[src/rtl/axi_wr_upsizer_pkg.sv]
// ---------------------------------------------------------------------------
// axiDemo_package
// Shared AXI widths, bus typedefs and the upsizer state encoding.
// Imported by axi_wr_lane_merge and axi_wr_upsizer.
// ---------------------------------------------------------------------------
package axiDemo_package;

  localparam int AXI_ADDRESS_WIDTH     = 32;
  localparam int AXI_DATA_WIDTH        = 32;
  localparam int AXI_STROBE_WIDTH      = AXI_DATA_WIDTH / 8;
  localparam int AXI_WIDE_DATA_WIDTH   = 128;
  localparam int AXI_WIDE_STROBE_WIDTH = 16;

  typedef logic [AXI_ADDRESS_WIDTH-1:0]     axiAddrT;
  typedef logic [AXI_DATA_WIDTH-1:0]        axiDataT;
  typedef logic [AXI_STROBE_WIDTH-1:0]      axiStrobeT;
  typedef logic [AXI_WIDE_DATA_WIDTH-1:0]   axiWideDataT;
  typedef logic [AXI_WIDE_STROBE_WIDTH-1:0] axiWideStrobeT;

  typedef struct packed {
    axiWideDataT   data;
    axiWideStrobeT strb;
  } axiWideDataSt;

  typedef enum logic [1:0] {
    UPSZ_EMPTY   = 2'd0,
    UPSZ_PARTIAL = 2'd1,
    UPSZ_FULL    = 2'd2
  } upszStateT;

endpackage

[src/rtl/axi_wr_upsizer_lane_merge.sv]
// ---------------------------------------------------------------------------
// axi_wr_lane_merge
// Combinational byte-enable merge of one narrow beat into a wide accumulator.
// Ports:
//   i_acc_data/i_acc_strb : current accumulator contents (already cleared by
//                           the caller when the wide beat has just left)
//   i_en                  : narrow beat accepted this cycle
//   i_lane                : lane index the narrow beat lands in
//   i_in_data/i_in_strb   : narrow beat payload
//   o_data/o_strb         : accumulator contents after the merge
// ---------------------------------------------------------------------------
module axi_wr_lane_merge
  import axiDemo_package::*;
#(
  parameter int IN_DATA_WIDTH  = AXI_DATA_WIDTH,
  parameter int OUT_DATA_WIDTH = AXI_WIDE_DATA_WIDTH,
  parameter int LW             = 2
) (
  input  logic [OUT_DATA_WIDTH-1:0]   i_acc_data,
  input  logic [OUT_DATA_WIDTH/8-1:0] i_acc_strb,
  input  logic                        i_en,
  input  logic [LW-1:0]               i_lane,
  input  logic [IN_DATA_WIDTH-1:0]    i_in_data,
  input  logic [IN_DATA_WIDTH/8-1:0]  i_in_strb,
  output logic [OUT_DATA_WIDTH-1:0]   o_data,
  output logic [OUT_DATA_WIDTH/8-1:0] o_strb
);

  localparam int IN_BYTES = IN_DATA_WIDTH / 8;

  // Only strobed bytes are written, so a repeated lane keeps its unstrobed
  // bytes from the earlier write.
  always_comb begin
    o_data = i_acc_data;
    o_strb = i_acc_strb;
    if (i_en) begin
      for (int b = 0; b < IN_BYTES; b++) begin
        if (i_in_strb[b]) begin
          o_data[int'(i_lane)*IN_DATA_WIDTH + b*8 +: 8] = i_in_data[b*8 +: 8];
          o_strb[int'(i_lane)*IN_BYTES + b]             = 1'b1;
        end
      end
    end
  end

endmodule

[src/rtl/axi_wr_upsizer.sv]
// ---------------------------------------------------------------------------
// axi_wr_upsizer
// Packs narrow AXI write beats into wide beats (RATIO = OUT/IN lanes).
// Ports:
//   clk, rst_n                      : clock, async active-low reset
//   in_valid/in_ready               : narrow handshake
//   in_addr/in_data/in_strb/in_last : narrow payload
//   out_valid/out_ready             : wide handshake
//   out_addr/out_data/out_strb/out_last : wide payload
// Build option:
//   AXI_WR_UPSIZER_ADDR_FLUSH_EN : flush a partial wide beat when the next
//                                  narrow beat falls in a different wide word.
//
// state   | meaning
// EMPTY   | no data held
// PARTIAL | accumulating lanes, out_valid low
// FULL    | wide beat presented, waiting for out_ready
// ---------------------------------------------------------------------------
module axi_wr_upsizer
  import axiDemo_package::*;
#(
  parameter int ADDR_WIDTH     = AXI_ADDRESS_WIDTH,
  parameter int IN_DATA_WIDTH  = AXI_DATA_WIDTH,
  parameter int OUT_DATA_WIDTH = AXI_WIDE_DATA_WIDTH
) (
  input  logic                        clk,
  input  logic                        rst_n,
  input  logic                        in_valid,
  output logic                        in_ready,
  input  logic [ADDR_WIDTH-1:0]       in_addr,
  input  logic [IN_DATA_WIDTH-1:0]    in_data,
  input  logic [IN_DATA_WIDTH/8-1:0]  in_strb,
  input  logic                        in_last,
  output logic                        out_valid,
  input  logic                        out_ready,
  output logic [ADDR_WIDTH-1:0]       out_addr,
  output logic [OUT_DATA_WIDTH-1:0]   out_data,
  output logic [OUT_DATA_WIDTH/8-1:0] out_strb,
  output logic                        out_last
);

  localparam int RATIO     = OUT_DATA_WIDTH / IN_DATA_WIDTH;
  localparam int IN_BYTES  = IN_DATA_WIDTH / 8;
  localparam int OUT_BYTES = OUT_DATA_WIDTH / 8;
  localparam int IB        = $clog2(IN_BYTES);
  localparam int OB        = $clog2(OUT_BYTES);
  localparam int LW        = $clog2(RATIO);
  localparam logic [ADDR_WIDTH-1:0] ALIGN_MASK = ~ADDR_WIDTH'(OUT_BYTES - 1);
  localparam logic [LW-1:0]         LANE_MAX   = LW'(RATIO - 1);

  upszStateT                   r_state, w_state_nxt;
  logic [OUT_DATA_WIDTH-1:0]   r_data, w_base_data, w_merged_data;
  logic [OUT_BYTES-1:0]        r_strb, w_base_strb, w_merged_strb;
  logic [ADDR_WIDTH-1:0]       r_addr;
  logic                        r_last;

  logic [LW-1:0]               w_lane;
  logic [ADDR_WIDTH-1:0]       w_in_aligned;
  logic                        w_out_fire, w_in_fire, w_completes, w_fresh, w_flush;

  assign w_lane       = in_addr[OB-1:IB];
  assign w_in_aligned = in_addr & ALIGN_MASK;
  assign w_completes  = (w_lane == LANE_MAX) || in_last;
  assign w_out_fire   = (r_state == UPSZ_FULL) && out_ready;
  assign w_in_fire    = in_valid && in_ready;
  // A beat accepted while EMPTY, or in the same cycle the wide beat leaves,
  // opens a new wide word and owns out_addr.
  assign w_fresh      = (r_state == UPSZ_EMPTY) || w_out_fire;

`ifdef AXI_WR_UPSIZER_ADDR_FLUSH_EN
  assign w_flush = (r_state == UPSZ_PARTIAL) && in_valid && (w_in_aligned != r_addr);
`else
  assign w_flush = 1'b0;
`endif

  // State register
  always_ff @(posedge clk or negedge rst_n) begin
    if (!rst_n) r_state <= UPSZ_EMPTY;
    else        r_state <= w_state_nxt;
  end

  // Next-state
  always_comb begin
    w_state_nxt = r_state;
    case (r_state)
      UPSZ_EMPTY, UPSZ_PARTIAL: begin
        if (w_flush)        w_state_nxt = UPSZ_FULL;
        else if (w_in_fire) w_state_nxt = w_completes ? UPSZ_FULL : UPSZ_PARTIAL;
      end
      UPSZ_FULL: begin
        if (out_ready) begin
          if (w_in_fire) w_state_nxt = w_completes ? UPSZ_FULL : UPSZ_PARTIAL;
          else           w_state_nxt = UPSZ_EMPTY;
        end
      end
      default: w_state_nxt = UPSZ_EMPTY;
    endcase
  end

  // Outputs
  always_comb begin
    out_valid = (r_state == UPSZ_FULL);
    in_ready  = ((r_state != UPSZ_FULL) || out_ready) && !w_flush;
  end

  assign w_base_data = w_out_fire ? '0 : r_data;
  assign w_base_strb = w_out_fire ? '0 : r_strb;

  axi_wr_lane_merge #(
    .IN_DATA_WIDTH  (IN_DATA_WIDTH),
    .OUT_DATA_WIDTH (OUT_DATA_WIDTH),
    .LW             (LW)
  ) u_merge (
    .i_acc_data (w_base_data),
    .i_acc_strb (w_base_strb),
    .i_en       (w_in_fire),
    .i_lane     (w_lane),
    .i_in_data  (in_data),
    .i_in_strb  (in_strb),
    .o_data     (w_merged_data),
    .o_strb     (w_merged_strb)
  );

  always_ff @(posedge clk or negedge rst_n) begin
    if (!rst_n) begin
      r_data <= '0;
      r_strb <= '0;
      r_addr <= '0;
      r_last <= 1'b0;
    end else begin
      r_data <= w_merged_data;
      r_strb <= w_merged_strb;
      if (w_in_fire && w_fresh) r_addr <= w_in_aligned;
      // A flushed word is never the end of a burst.
      if (w_flush)                      r_last <= 1'b0;
      else if (w_in_fire && w_completes) r_last <= in_last;
      else if (w_out_fire)               r_last <= 1'b0;
    end
  end

  assign out_addr = r_addr;
  assign out_data = r_data;
  assign out_strb = r_strb;
  assign out_last = r_last;

endmodule

[config.mk]
export PLATFORM = ihp-sg13g2
export DESIGN_NAME = axi_wr_upsizer
export DESIGN_NICKNAME = d
export VERILOG_FILES = /design/src/rtl/axi_wr_upsizer_pkg.sv /design/src/rtl/axi_wr_upsizer_lane_merge.sv /design/src/rtl/axi_wr_upsizer.sv
export SDC_FILE = /design/constraint.sdc
export NUM_CORES = 1
export LEC_CHECK = 0
export BUFFER_PORTS_ARGS = -buffer_cell sg13g2_buf_4
export CORE_AREA = 20 20 178 181
export DETAILED_ROUTE_END_ITERATION = 16
export DIE_AREA = 0 0 198 201
export PLACE_DENSITY = 0.92
export SYNTH_ARGS = -nofsm -noshare
export SYNTH_HDL_FRONTEND = slang
export SYNTH_HIERARCHICAL = 1
export SYNTH_SLANG_ARGS = --single-unit
[constraint.sdc]
create_clock -name clk -period 2.75 [get_ports clk]
set_input_delay 0.4125 -clock clk [delete_from_list [all_inputs] [get_ports clk]]
set_output_delay 0.4125 -clock clk [all_outputs]
set_load 0.01 [all_outputs]
Word level (Yosys, flattened, before mapping)
Cells that the tools add are included.

Logic and storage cells: 93. Input port bits: 73. Register bits: 175.

$add $sub $neg: 10. Muxes and demuxes: 37. $lt $le $gt $ge: 8. Equal/unequal tests: 6. Bitwise logic cells: 4. Reductions and logical operators: 15. Shift-type cells: 8.

Operators by type and width (number): two-way mux 128 bit (9); bitwise mux 128 bit (4); variable shift 8 x 33 -> 128 bit, first input constant (4); indexed part select 8 x 33 -> 128 bit (4); two-way mux 16 bit (9); negation 32 -> 33 bit (3); greater-or-equal comparator 32 x 1 -> 1 bit, second input constant (3); less-than comparator 32 x 6 -> 1 bit, second input constant (3); OR 16 bit (3); negation 7 -> 33 bit (1); adder 7 x 5 -> 8 bit, second input constant (2); OR 16 x 13 -> 16 bit (1); demux 1 bit (select 4 bit) (3); adder 4 x 2 -> 5 bit, second input constant (2); adder 7 x 4 -> 8 bit, second input constant (1); logical AND 1 bit (8); two-way mux 2 bit (4); two-way mux 1 bit (6); adder 4 x 1 -> 5 bit, second input constant (1); less-than comparator 4 x 5 -> 1 bit, second input constant (1); == test 2 bit, second input constant (2); greater-or-equal comparator 4 x 1 -> 1 bit, second input constant (1); inequality test 2 bit, second input constant (2); case mux 2 bit (2 select lines) (1); other kinds (8) (10).

Longest topological paths before layout
Gate-level depths: netlist (run 1).

Depth after elaboration: 16. Mapped depth: 7. Depth with buffers taken out: 5.

By module
Netlist (run 1), hierarchy kept.

By module, submodules not included: axi_wr_upsizer (instances 1, cells each 391, area each 10900.9 um^2); axi_wr_lane_merge (instances 1, cells each 178, area each 2817.8 um^2).

Least setup slack after synthesis (run 1)
Ideal clock, no wire load.

Kind: input to register. Start point: input port in_valid. End point: register r_data[40], in the netlist out_data[40]. Stages: 5. Setup slack: 1.377 ns. Required time: 2.628 ns. Data arrival time: 1.251 ns. Path through: inv_1 -> a21oi_1 -> nand2_1 -> nor2_2 -> mux2_1.

Word-level cells in the longest chain between the ends: 2.

RTL lines: from (decl) (line axi_wr_upsizer.sv:28) `input logic in_valid,`; logical AND 1 bit (line axi_wr_upsizer.sv:65) `assign w_in_fire = in_valid && in_ready;`; via w_in_fire (line axi_wr_upsizer.sv:59) `logic w_out_fire, w_in_fire, w_completes, w_fresh, w_flush;`; two-way mux 128 bit (line axi_wr_upsizer_lane_merge.sv:36) `if (i_en) begin`; via w_merged_data[40] (line axi_wr_upsizer.sv:52) `logic [OUT_DATA_WIDTH-1:0] r_data, w_base_data, w_merged_data;`; to (signal assigned) (line axi_wr_upsizer.sv:131) `r_data <= w_merged_data;`; to (decl) (line axi_wr_upsizer.sv:52).

The timed path passes the listed nets, and every way through them passes these cells. A chain may end at the register's enable or synchronous reset.

Worst setup path after layout (run 1)
Start point: register r_state[1]. End point: register r_data[114], in the netlist out_data[114].

Word-level cells in the longest chain between the ends: 15. Elaborated cells on any way between the ends: 18. Those cells by class: eq/ne: 2; mux: 13; reduce/logical: 3.

RTL lines: from (decl) (line axi_wr_upsizer.sv:51) `upszStateT r_state, w_state_nxt;`; from (signal assigned) (line axi_wr_upsizer.sv:79) `else r_state <= w_state_nxt;`; == test 2 bit (*) (line axi_wr_upsizer.sv:64) `assign w_out_fire = (r_state == UPSZ_FULL) && out_ready;`; logical AND 1 bit (*) (line axi_wr_upsizer.sv:64); two-way mux 128 bit (*) (line axi_wr_upsizer.sv:106) `assign w_base_data = w_out_fire ? '0 : r_data;`; via w_base_data[114] (line axi_wr_upsizer.sv:52); bitwise mux 128 bit (line axi_wr_upsizer_lane_merge.sv:39) `o_data[int'(i_lane)*IN_DATA_WIDTH + b*8 +: 8] = i_in_data[b*8 +: 8];`; two-way mux 128 bit (line axi_wr_upsizer_lane_merge.sv:38) `if (i_in_strb[b]) begin`; two-way mux 128 bit (line axi_wr_upsizer_lane_merge.sv:36); bitwise mux 128 bit (line axi_wr_upsizer_lane_merge.sv:39); two-way mux 128 bit (line axi_wr_upsizer_lane_merge.sv:38); two-way mux 128 bit (line axi_wr_upsizer_lane_merge.sv:36); bitwise mux 128 bit (line axi_wr_upsizer_lane_merge.sv:39); two-way mux 128 bit (line axi_wr_upsizer_lane_merge.sv:38); two-way mux 128 bit (line axi_wr_upsizer_lane_merge.sv:36); bitwise mux 128 bit (line axi_wr_upsizer_lane_merge.sv:39); two-way mux 128 bit (line axi_wr_upsizer_lane_merge.sv:38); two-way mux 128 bit (*) (line axi_wr_upsizer_lane_merge.sv:36); via w_merged_data[114] (line axi_wr_upsizer.sv:52).

The timed path passes the listed nets; every way through them passes the cells marked *. The select of a mux whose other input is x is not followed.

==> results.yml, run 1 <==
clock_network:
  post_cts.repair.setup_buffers: 0
  cts-hold-fix-buffers: 0
  max-clock-path-buffers: 3
  cts-resized-gates: 0
  worstSkewPairLatency_ps: 380
  clk_pin_slew_worst_paths_ps: 30
  cts_tree: "built"
  cts_root_buffer: "buf_8"
  cts.sinks: 175
  htreeDepth: 5
  cts_buffers: 49
critical_path:
  worst-path-buf-inv: 3
  cpMaxStageDelayCell: "nand2_1"
  crit_top_cell: "buf_1"
  slowest_delay_ps: 320
  critPathArrivalTime_ps: 1960
  required_ps: 3010
  reg2reg_setup_slack_ps: 1050
  rr_worst_depth: 7
  start_kind: "register"
  critPathKind: "reg -> reg"
  reg2reg_from: "r_state[1]"
  crit_chain: "nor2b_2 -> nand2_1 -> buf_1 -> buf_1 -> buf_1 -> and2_1 -> mux2_1"
  r2r_end: "out_data[114]"
  critPathCaptureType: "register"
  cp_max_fo: 8
  cpLargestDelayFamily: "simple AND/OR/NAND/NOR gates"
power_and_ir_drop:
  switching_power_mw: 1.44
  p_int_mw: 6.27
  switching_share_pct: 18.7
  pwr-share-comb_pct: 13.8
  powerDensity_nw_per_um2: 406
  power_frac_clock_pct: 33.8
  power_mw: 7.72
  power_frac_seq_pct: 52.4
  peakVddDrop_mv: 5.49
  leakagePower_nw: 551
sta:
  drv_fanout: 1
  hold_viol_final: 0
  post-route-min-period_ps: 1700
  fin_skew_ps: 17.0
  hold_ws_ps: 214
  relSlewSlack_pct: 85.9
  finalSetupTns_ps: 0
  fin_crit_sh_pct: 61.8
  slew_viol_final: 0
  tightestPinTransition_ps: 353
  setup_viol: 0
  rsz0062_at_grt: "false"
  max_freq_mhz: 588
layout:
  multi_input_area_sq_um: 4700
  fillCellCount: 813
  drive_above_1_share_pct: 33.3
  regArea_sq_um: 8570
  n_antenna_cell: 0
  area_delta_synth_final_pct: 38.5
  nets: 986
logic_synthesis:
  ys_ff_latch: 175
  synth_common_cells: "175 x dfrbpq_1, 156 x mux2_1, 145 x and2_1"
  synth.cell_area_sq_um: 13700
  synthCells: 569
  yosysTopAreaCell: "dfrbpq_1"
  synth_warnings: 4
  ys_top_cells_by_area: "dfrbpq_1 62%, mux2_1 21%, and2_1 9.6%, buf_8 1.5%, nand2b_1 0.86%"
  synth_seq_area_share_pct: 62.5
  netlist-cell-type-count: 25
  ys.flop_type: "dfrbpq_1"
  synth_area_per_cell_sq_um: 24.1
  synth_top_area_share_pct: 62.5
  yosysMostFrequentCell: "dfrbpq_1"
floorplanning:
  num_rows: 41
  initial_core_util_pct: 56.2
  die_area_sq_um: 39800
  die_x_microns: 198
  nWellTaps: 0
  core_sq_um: 24400
  io_pins: 252
  die_height_microns: 201
global_routing:
  antenna_found_initial: 0
  grt_pass1_vias: 5952
  grt_pass1_wl_microns: 49000
  grt_overflow_total: 0
  grt_max_degree: 17
  grt_usage_pct: 11.2
detailed_routing:
  drtPass1Iterations: 4
  wl_metal4_microns: 398
  metal2_length_microns: 18400
  wl_metal3_microns: 14900
  vias_per_cell: 5.97
  ant_nets: 0
  wl_per_cell_microns: 36.4
  drt_iter0_drc: 332
  drt-total-wl_microns: 33700
  route.vias.total: 5532
  drc: 0
outcome:
  violations: "fanout limit"
  outcome: "finished, violations left"
placed_design:
  dp_hpwl_microns: 25100
  routabilityCongestion: 0.603
  portBuffers: 245
worst_hold_path:
  min_path_type: "in -> reg"
  holdCritStartpoint: "in_valid"
  min_to: "r_state[0]"
  hold_depth: 3
flow_run:
  maxCapViolations: 0
per-layer routing:
metal | GRT usage (%) | part of all wire [%] | up-vias
Metal1 | - | - | 2736
Metal2 | 28.6 | 54 | 2719
Metal3 | 17.3 | 44 | 77
Metal4 | 0.114 | 1.2 | 0
Metal5 | 0 | 0 | -
cells in the final DEF, fill, tap and decap left out, drive strengths merged:
cell type and count:
a21oi 2, a22oi 1, and2 145, buf 369
dfrbpq 175, inv 17, mux2 156, nand2 11
nand2b 14, nand3 2, nand4 2, nor2 11
nor2b 2, o21ai 3, or2 12, tielo 4
kinds of logic after synthesis:
| group | count (synthesis) | synth area share (%) |
|---|---|---|
| simple gates | 199 | 13.2 |
| flops | 175 | 62.5 |
| mux | 156 | 20.6 |
| buf+inv | 32 | 3.17 |
| compound gates | 6 | 0.410 |
| other cells | 1 | 0.0529 |
power by group through the flow:
stage	clock [mW]	sequential [mW]	combinational, mW
final	2.61	4.05	1.06
after CTS	2.62	4.04	1.07
after global routing	2.73	4.07	1.13
after floorplan	0	4.09	0.378
after global placement	0	4.05	1.02
after detailed placement	0	4.06	1.05
how the worst max path moves through the flow:
| stage | startpoint | to | slack, ps | cells past startpoint |
|---|---|---|---|---|
| after floorplan | in_valid | out_data[40] | 1380 | 5 |
| after global placement | in_valid | out_data[124] | 1080 | 7 |
| after detailed placement | in_valid | out_data[121] | 1000 | 7 |
| after CTS | r_state[1] | out_data[114] | 1070 | 7 |
| after global routing | r_state[1] | out_data[114] | 980 | 7 |
| final | r_state[1] | out_data[114] | 1050 | 7 |
sequential cells by signal (all words and copies together) (netlist names):
| register | cells |
|---|---|
| out_data | 128 |
| out_addr | 28 |
| out_strb | 16 |
| r_state | 2 |
| out_last | 1 |
area by class of cell:
type,instances,share of cell area (%)
multi-input combinational,361,24.7
clock buffer,49,7.91
tie,4,0.153
clock inverter,15,0.430
sequential,175,45.1
inverter,2,0.0668
timing repair buffer,320,21.6
worst min-delay path, cell delays in order:
cell     delay (ps)
buf_4            60
nand3_1          40
o21ai_1          40
through the flow:
stage,setup WS (ps),utilization [%],instance area (sq um),std cells
final,1050,77.9,19000,926
after global routing,977,77.9,19000,926
after CTS,1070,77.9,19000,926
after detailed placement,1000,71.4,17400,862
after global placement,1080,71.4,17400,862
after floorplan,1380,-,13700,572
Power figures use the tool's default switching activity.
==> run 2, diff against run 1 <==
--- a/config.mk
+++ b/config.mk
@@ -6,10 +6,10 @@
 export NUM_CORES = 1
 export LEC_CHECK = 0
 export BUFFER_PORTS_ARGS = -buffer_cell sg13g2_buf_4
-export CORE_AREA = 20 20 178 181
+export CORE_AREA = 20 20 184 187
 export DETAILED_ROUTE_END_ITERATION = 16
-export DIE_AREA = 0 0 198 201
-export PLACE_DENSITY = 0.92
+export DIE_AREA = 0 0 204 207
+export PLACE_DENSITY = 0.86
 export SYNTH_ARGS = -nofsm -noshare
 export SYNTH_HDL_FRONTEND = slang
 export SYNTH_HIERARCHICAL = 1
==> constraint.sdc (replaced) <==
create_clock -name clk -period 1.6 [get_ports clk]
set_input_delay 0.24 -clock clk [delete_from_list [all_inputs] [get_ports clk]]
set_output_delay 0.24 -clock clk [all_outputs]
set_load 0.01 [all_outputs]
==> run 2 against run 1 <==
  * The run still ends with fanout limit unresolved
  * Sequential cell count stayed put
  * Global-route usage shrank 0.97 points
  * Via count fell by 0.40%
  * Critical path depth unchanged
  * Combinational power grew 72%
==> results.yml, run 2 (synthesized netlist as in run 1, its figures left out) <==
outcome:
  outcome: "finished, violations left"
  violations: "fanout limit"
clock_network:
  post_cts.repair.setup_buffers: 0
  cts_root_buffer: "buf_8"
  cts_tree: "built"
  cts_buffers: 49
  clk_pin_slew_worst_paths_ps: 30
  cts-resized-gates: 0
  htreeDepth: 5
  cts.sinks: 175
  cts-hold-fix-buffers: 0
  worstSkewPairLatency_ps: 370
  max-clock-path-buffers: 3
global_routing:
  antenna_found_initial: 0
  grt_pass1_vias: 6073
  grt_usage_pct: 10.2
  grt_overflow_total: 0
  grt_pass1_wl_microns: 48300
  grt_max_degree: 17
detailed_routing:
  wl_per_cell_microns: 34.7
  drc: 0
  drt-total-wl_microns: 32600
  drtPass1Iterations: 4
  ant_nets: 0
  drt_iter0_drc: 242
  vias_per_cell: 5.87
  route.vias.total: 5510
critical_path:
  start_kind: "register"
  required_ps: 1850
  r2r_end: "out_data[45]"
  rr_worst_depth: 7
  critPathKind: "reg -> reg"
  cp_max_fo: 5
  reg2reg_setup_slack_ps: 240
  reg2reg_from: "r_state[1]"
  critPathCaptureType: "register"
  critPathArrivalTime_ps: 1600
worst_hold_path:
  min_path_type: "in -> reg"
  holdCritStartpoint: "in_last"
  hold_depth: 3
  min_to: "out_last"
flow_run:
  maxCapViolations: 0
floorplanning:
  die_x_microns: 204
  die_area_sq_um: 42200
  core_sq_um: 26600
  nWellTaps: 0
  num_rows: 43
  initial_core_util_pct: 51.6
  io_pins: 252
  die_height_microns: 207
layout:
  drive_above_1_share_pct: 34.5
  final_common_cell: "buf_4"
  fillCellCount: 1023
  area_delta_synth_final_pct: 40.0
  nets: 999
  layout_common_cells: "246 x buf_4, 175 x dfrbpq_1, 156 x mux2_1, 145 x and2_1, 72 x buf_1"
  final_core_util_pct: 72.2
  fin_cells: 939
  n_antenna_cell: 0
  largest_reg_flops: 128
sta:
  finalSetupTns_ps: 0
  hold_viol_final: 0
  hold_ws_ps: 38.6
  post-route-min-period_ps: 1360
  max_freq_mhz: 737
  fin_skew_ps: 4.09
  fin_crit_sh_pct: 84.8
  drv_fanout: 1
  relSlewSlack_pct: 89.7
  rsz0062_at_grt: "false"
  slew_viol_final: 0
  postLayoutSetupSlackWorst_ps: 244
  setup_viol: 0
  tightestPinTransition_ps: 259
power_and_ir_drop:
  powerDensity_nw_per_um2: 686
  peakVddDrop_mv: 8.17
  leakagePower_nw: 670
placed_design:
  portBuffers: 245
  dpl.cell_count: 875
  routabilityCongestion: 0.614
  dp_hpwl_microns: 25200
  place_ws_ps: 201
run 2: cell types whose count changed in the layout (fill, tap and decap cells not counted):
cell | before | now
buf_2 | 0 | 10
buf_8 | 33 | 38
buf_1 | 75 | 72
buf_4 | 245 | 246
run 2: worst max-delay path by stage:
stage,from,to,slack (ps)
finish,r_state[1],out_data[45],240
floorplan,r_state[1],out_data[40],360
global route,r_state[1],out_data[45],120
detailed placement,in_valid,out_data[60],200
global placement,in_valid,out_data[125],190
CTS,r_state[1],out_data[103],220
run 2: area by class of cell:
| cell class | instances | area, sq um | area share (%) |
|---|---|---|---|
| tie cells | 4 | 29.0 | 0.151 |
| clock inverters | 15 | 81.6 | 0.425 |
| flip-flops and latches | 175 | 8570 | 44.6 |
| clock buffers | 49 | 1500 | 7.83 |
| repair buffers | 333 | 4300 | 22.4 |
| multi-input cells | 361 | 4700 | 24.5 |
| inverters | 2 | 12.7 | 0.0661 |
run 2: per-layer routing:
metal   part of all wire (%)  global-route usage, %  wire length [microns]  vias to the layer above
Metal1                     -                      -                      -                     2772
Metal2                    53                   25.7                  17300                     2673
Metal3                    45                   16.2                  14800                       65
Metal4                   1.4                 0.0743                    467                        0
Metal5                     0                      0                      0                        -
run 2: critical path: stages (launching register included):
cell	delay [ps]
dfrbpq_1	200
nor2b_2	110
a21oi_1	180
buf_1	150
nand2_1	120
nor2_2	100
buf_1	170
mux2_1	200
run 2: report_power, final:
| group | switching, mW | internal (mW) |
|---|---|---|
| Sequential | 0.245 | 6.70 |
| Combinational | 0.723 | 1.10 |
| Clock | 1.42 | 2.99 |
| Total | 2.38 | 10.8 |
run 2: per-stage QoR:
step | area [sq um] | power, mW
after floorplan | 13700 | 7.68
after global placement | 17600 | 8.73
after detailed placement | 17600 | 8.80
after CTS | 19200 | 13.2
after global routing | 19200 | 13.6
final | 19200 | 13.2
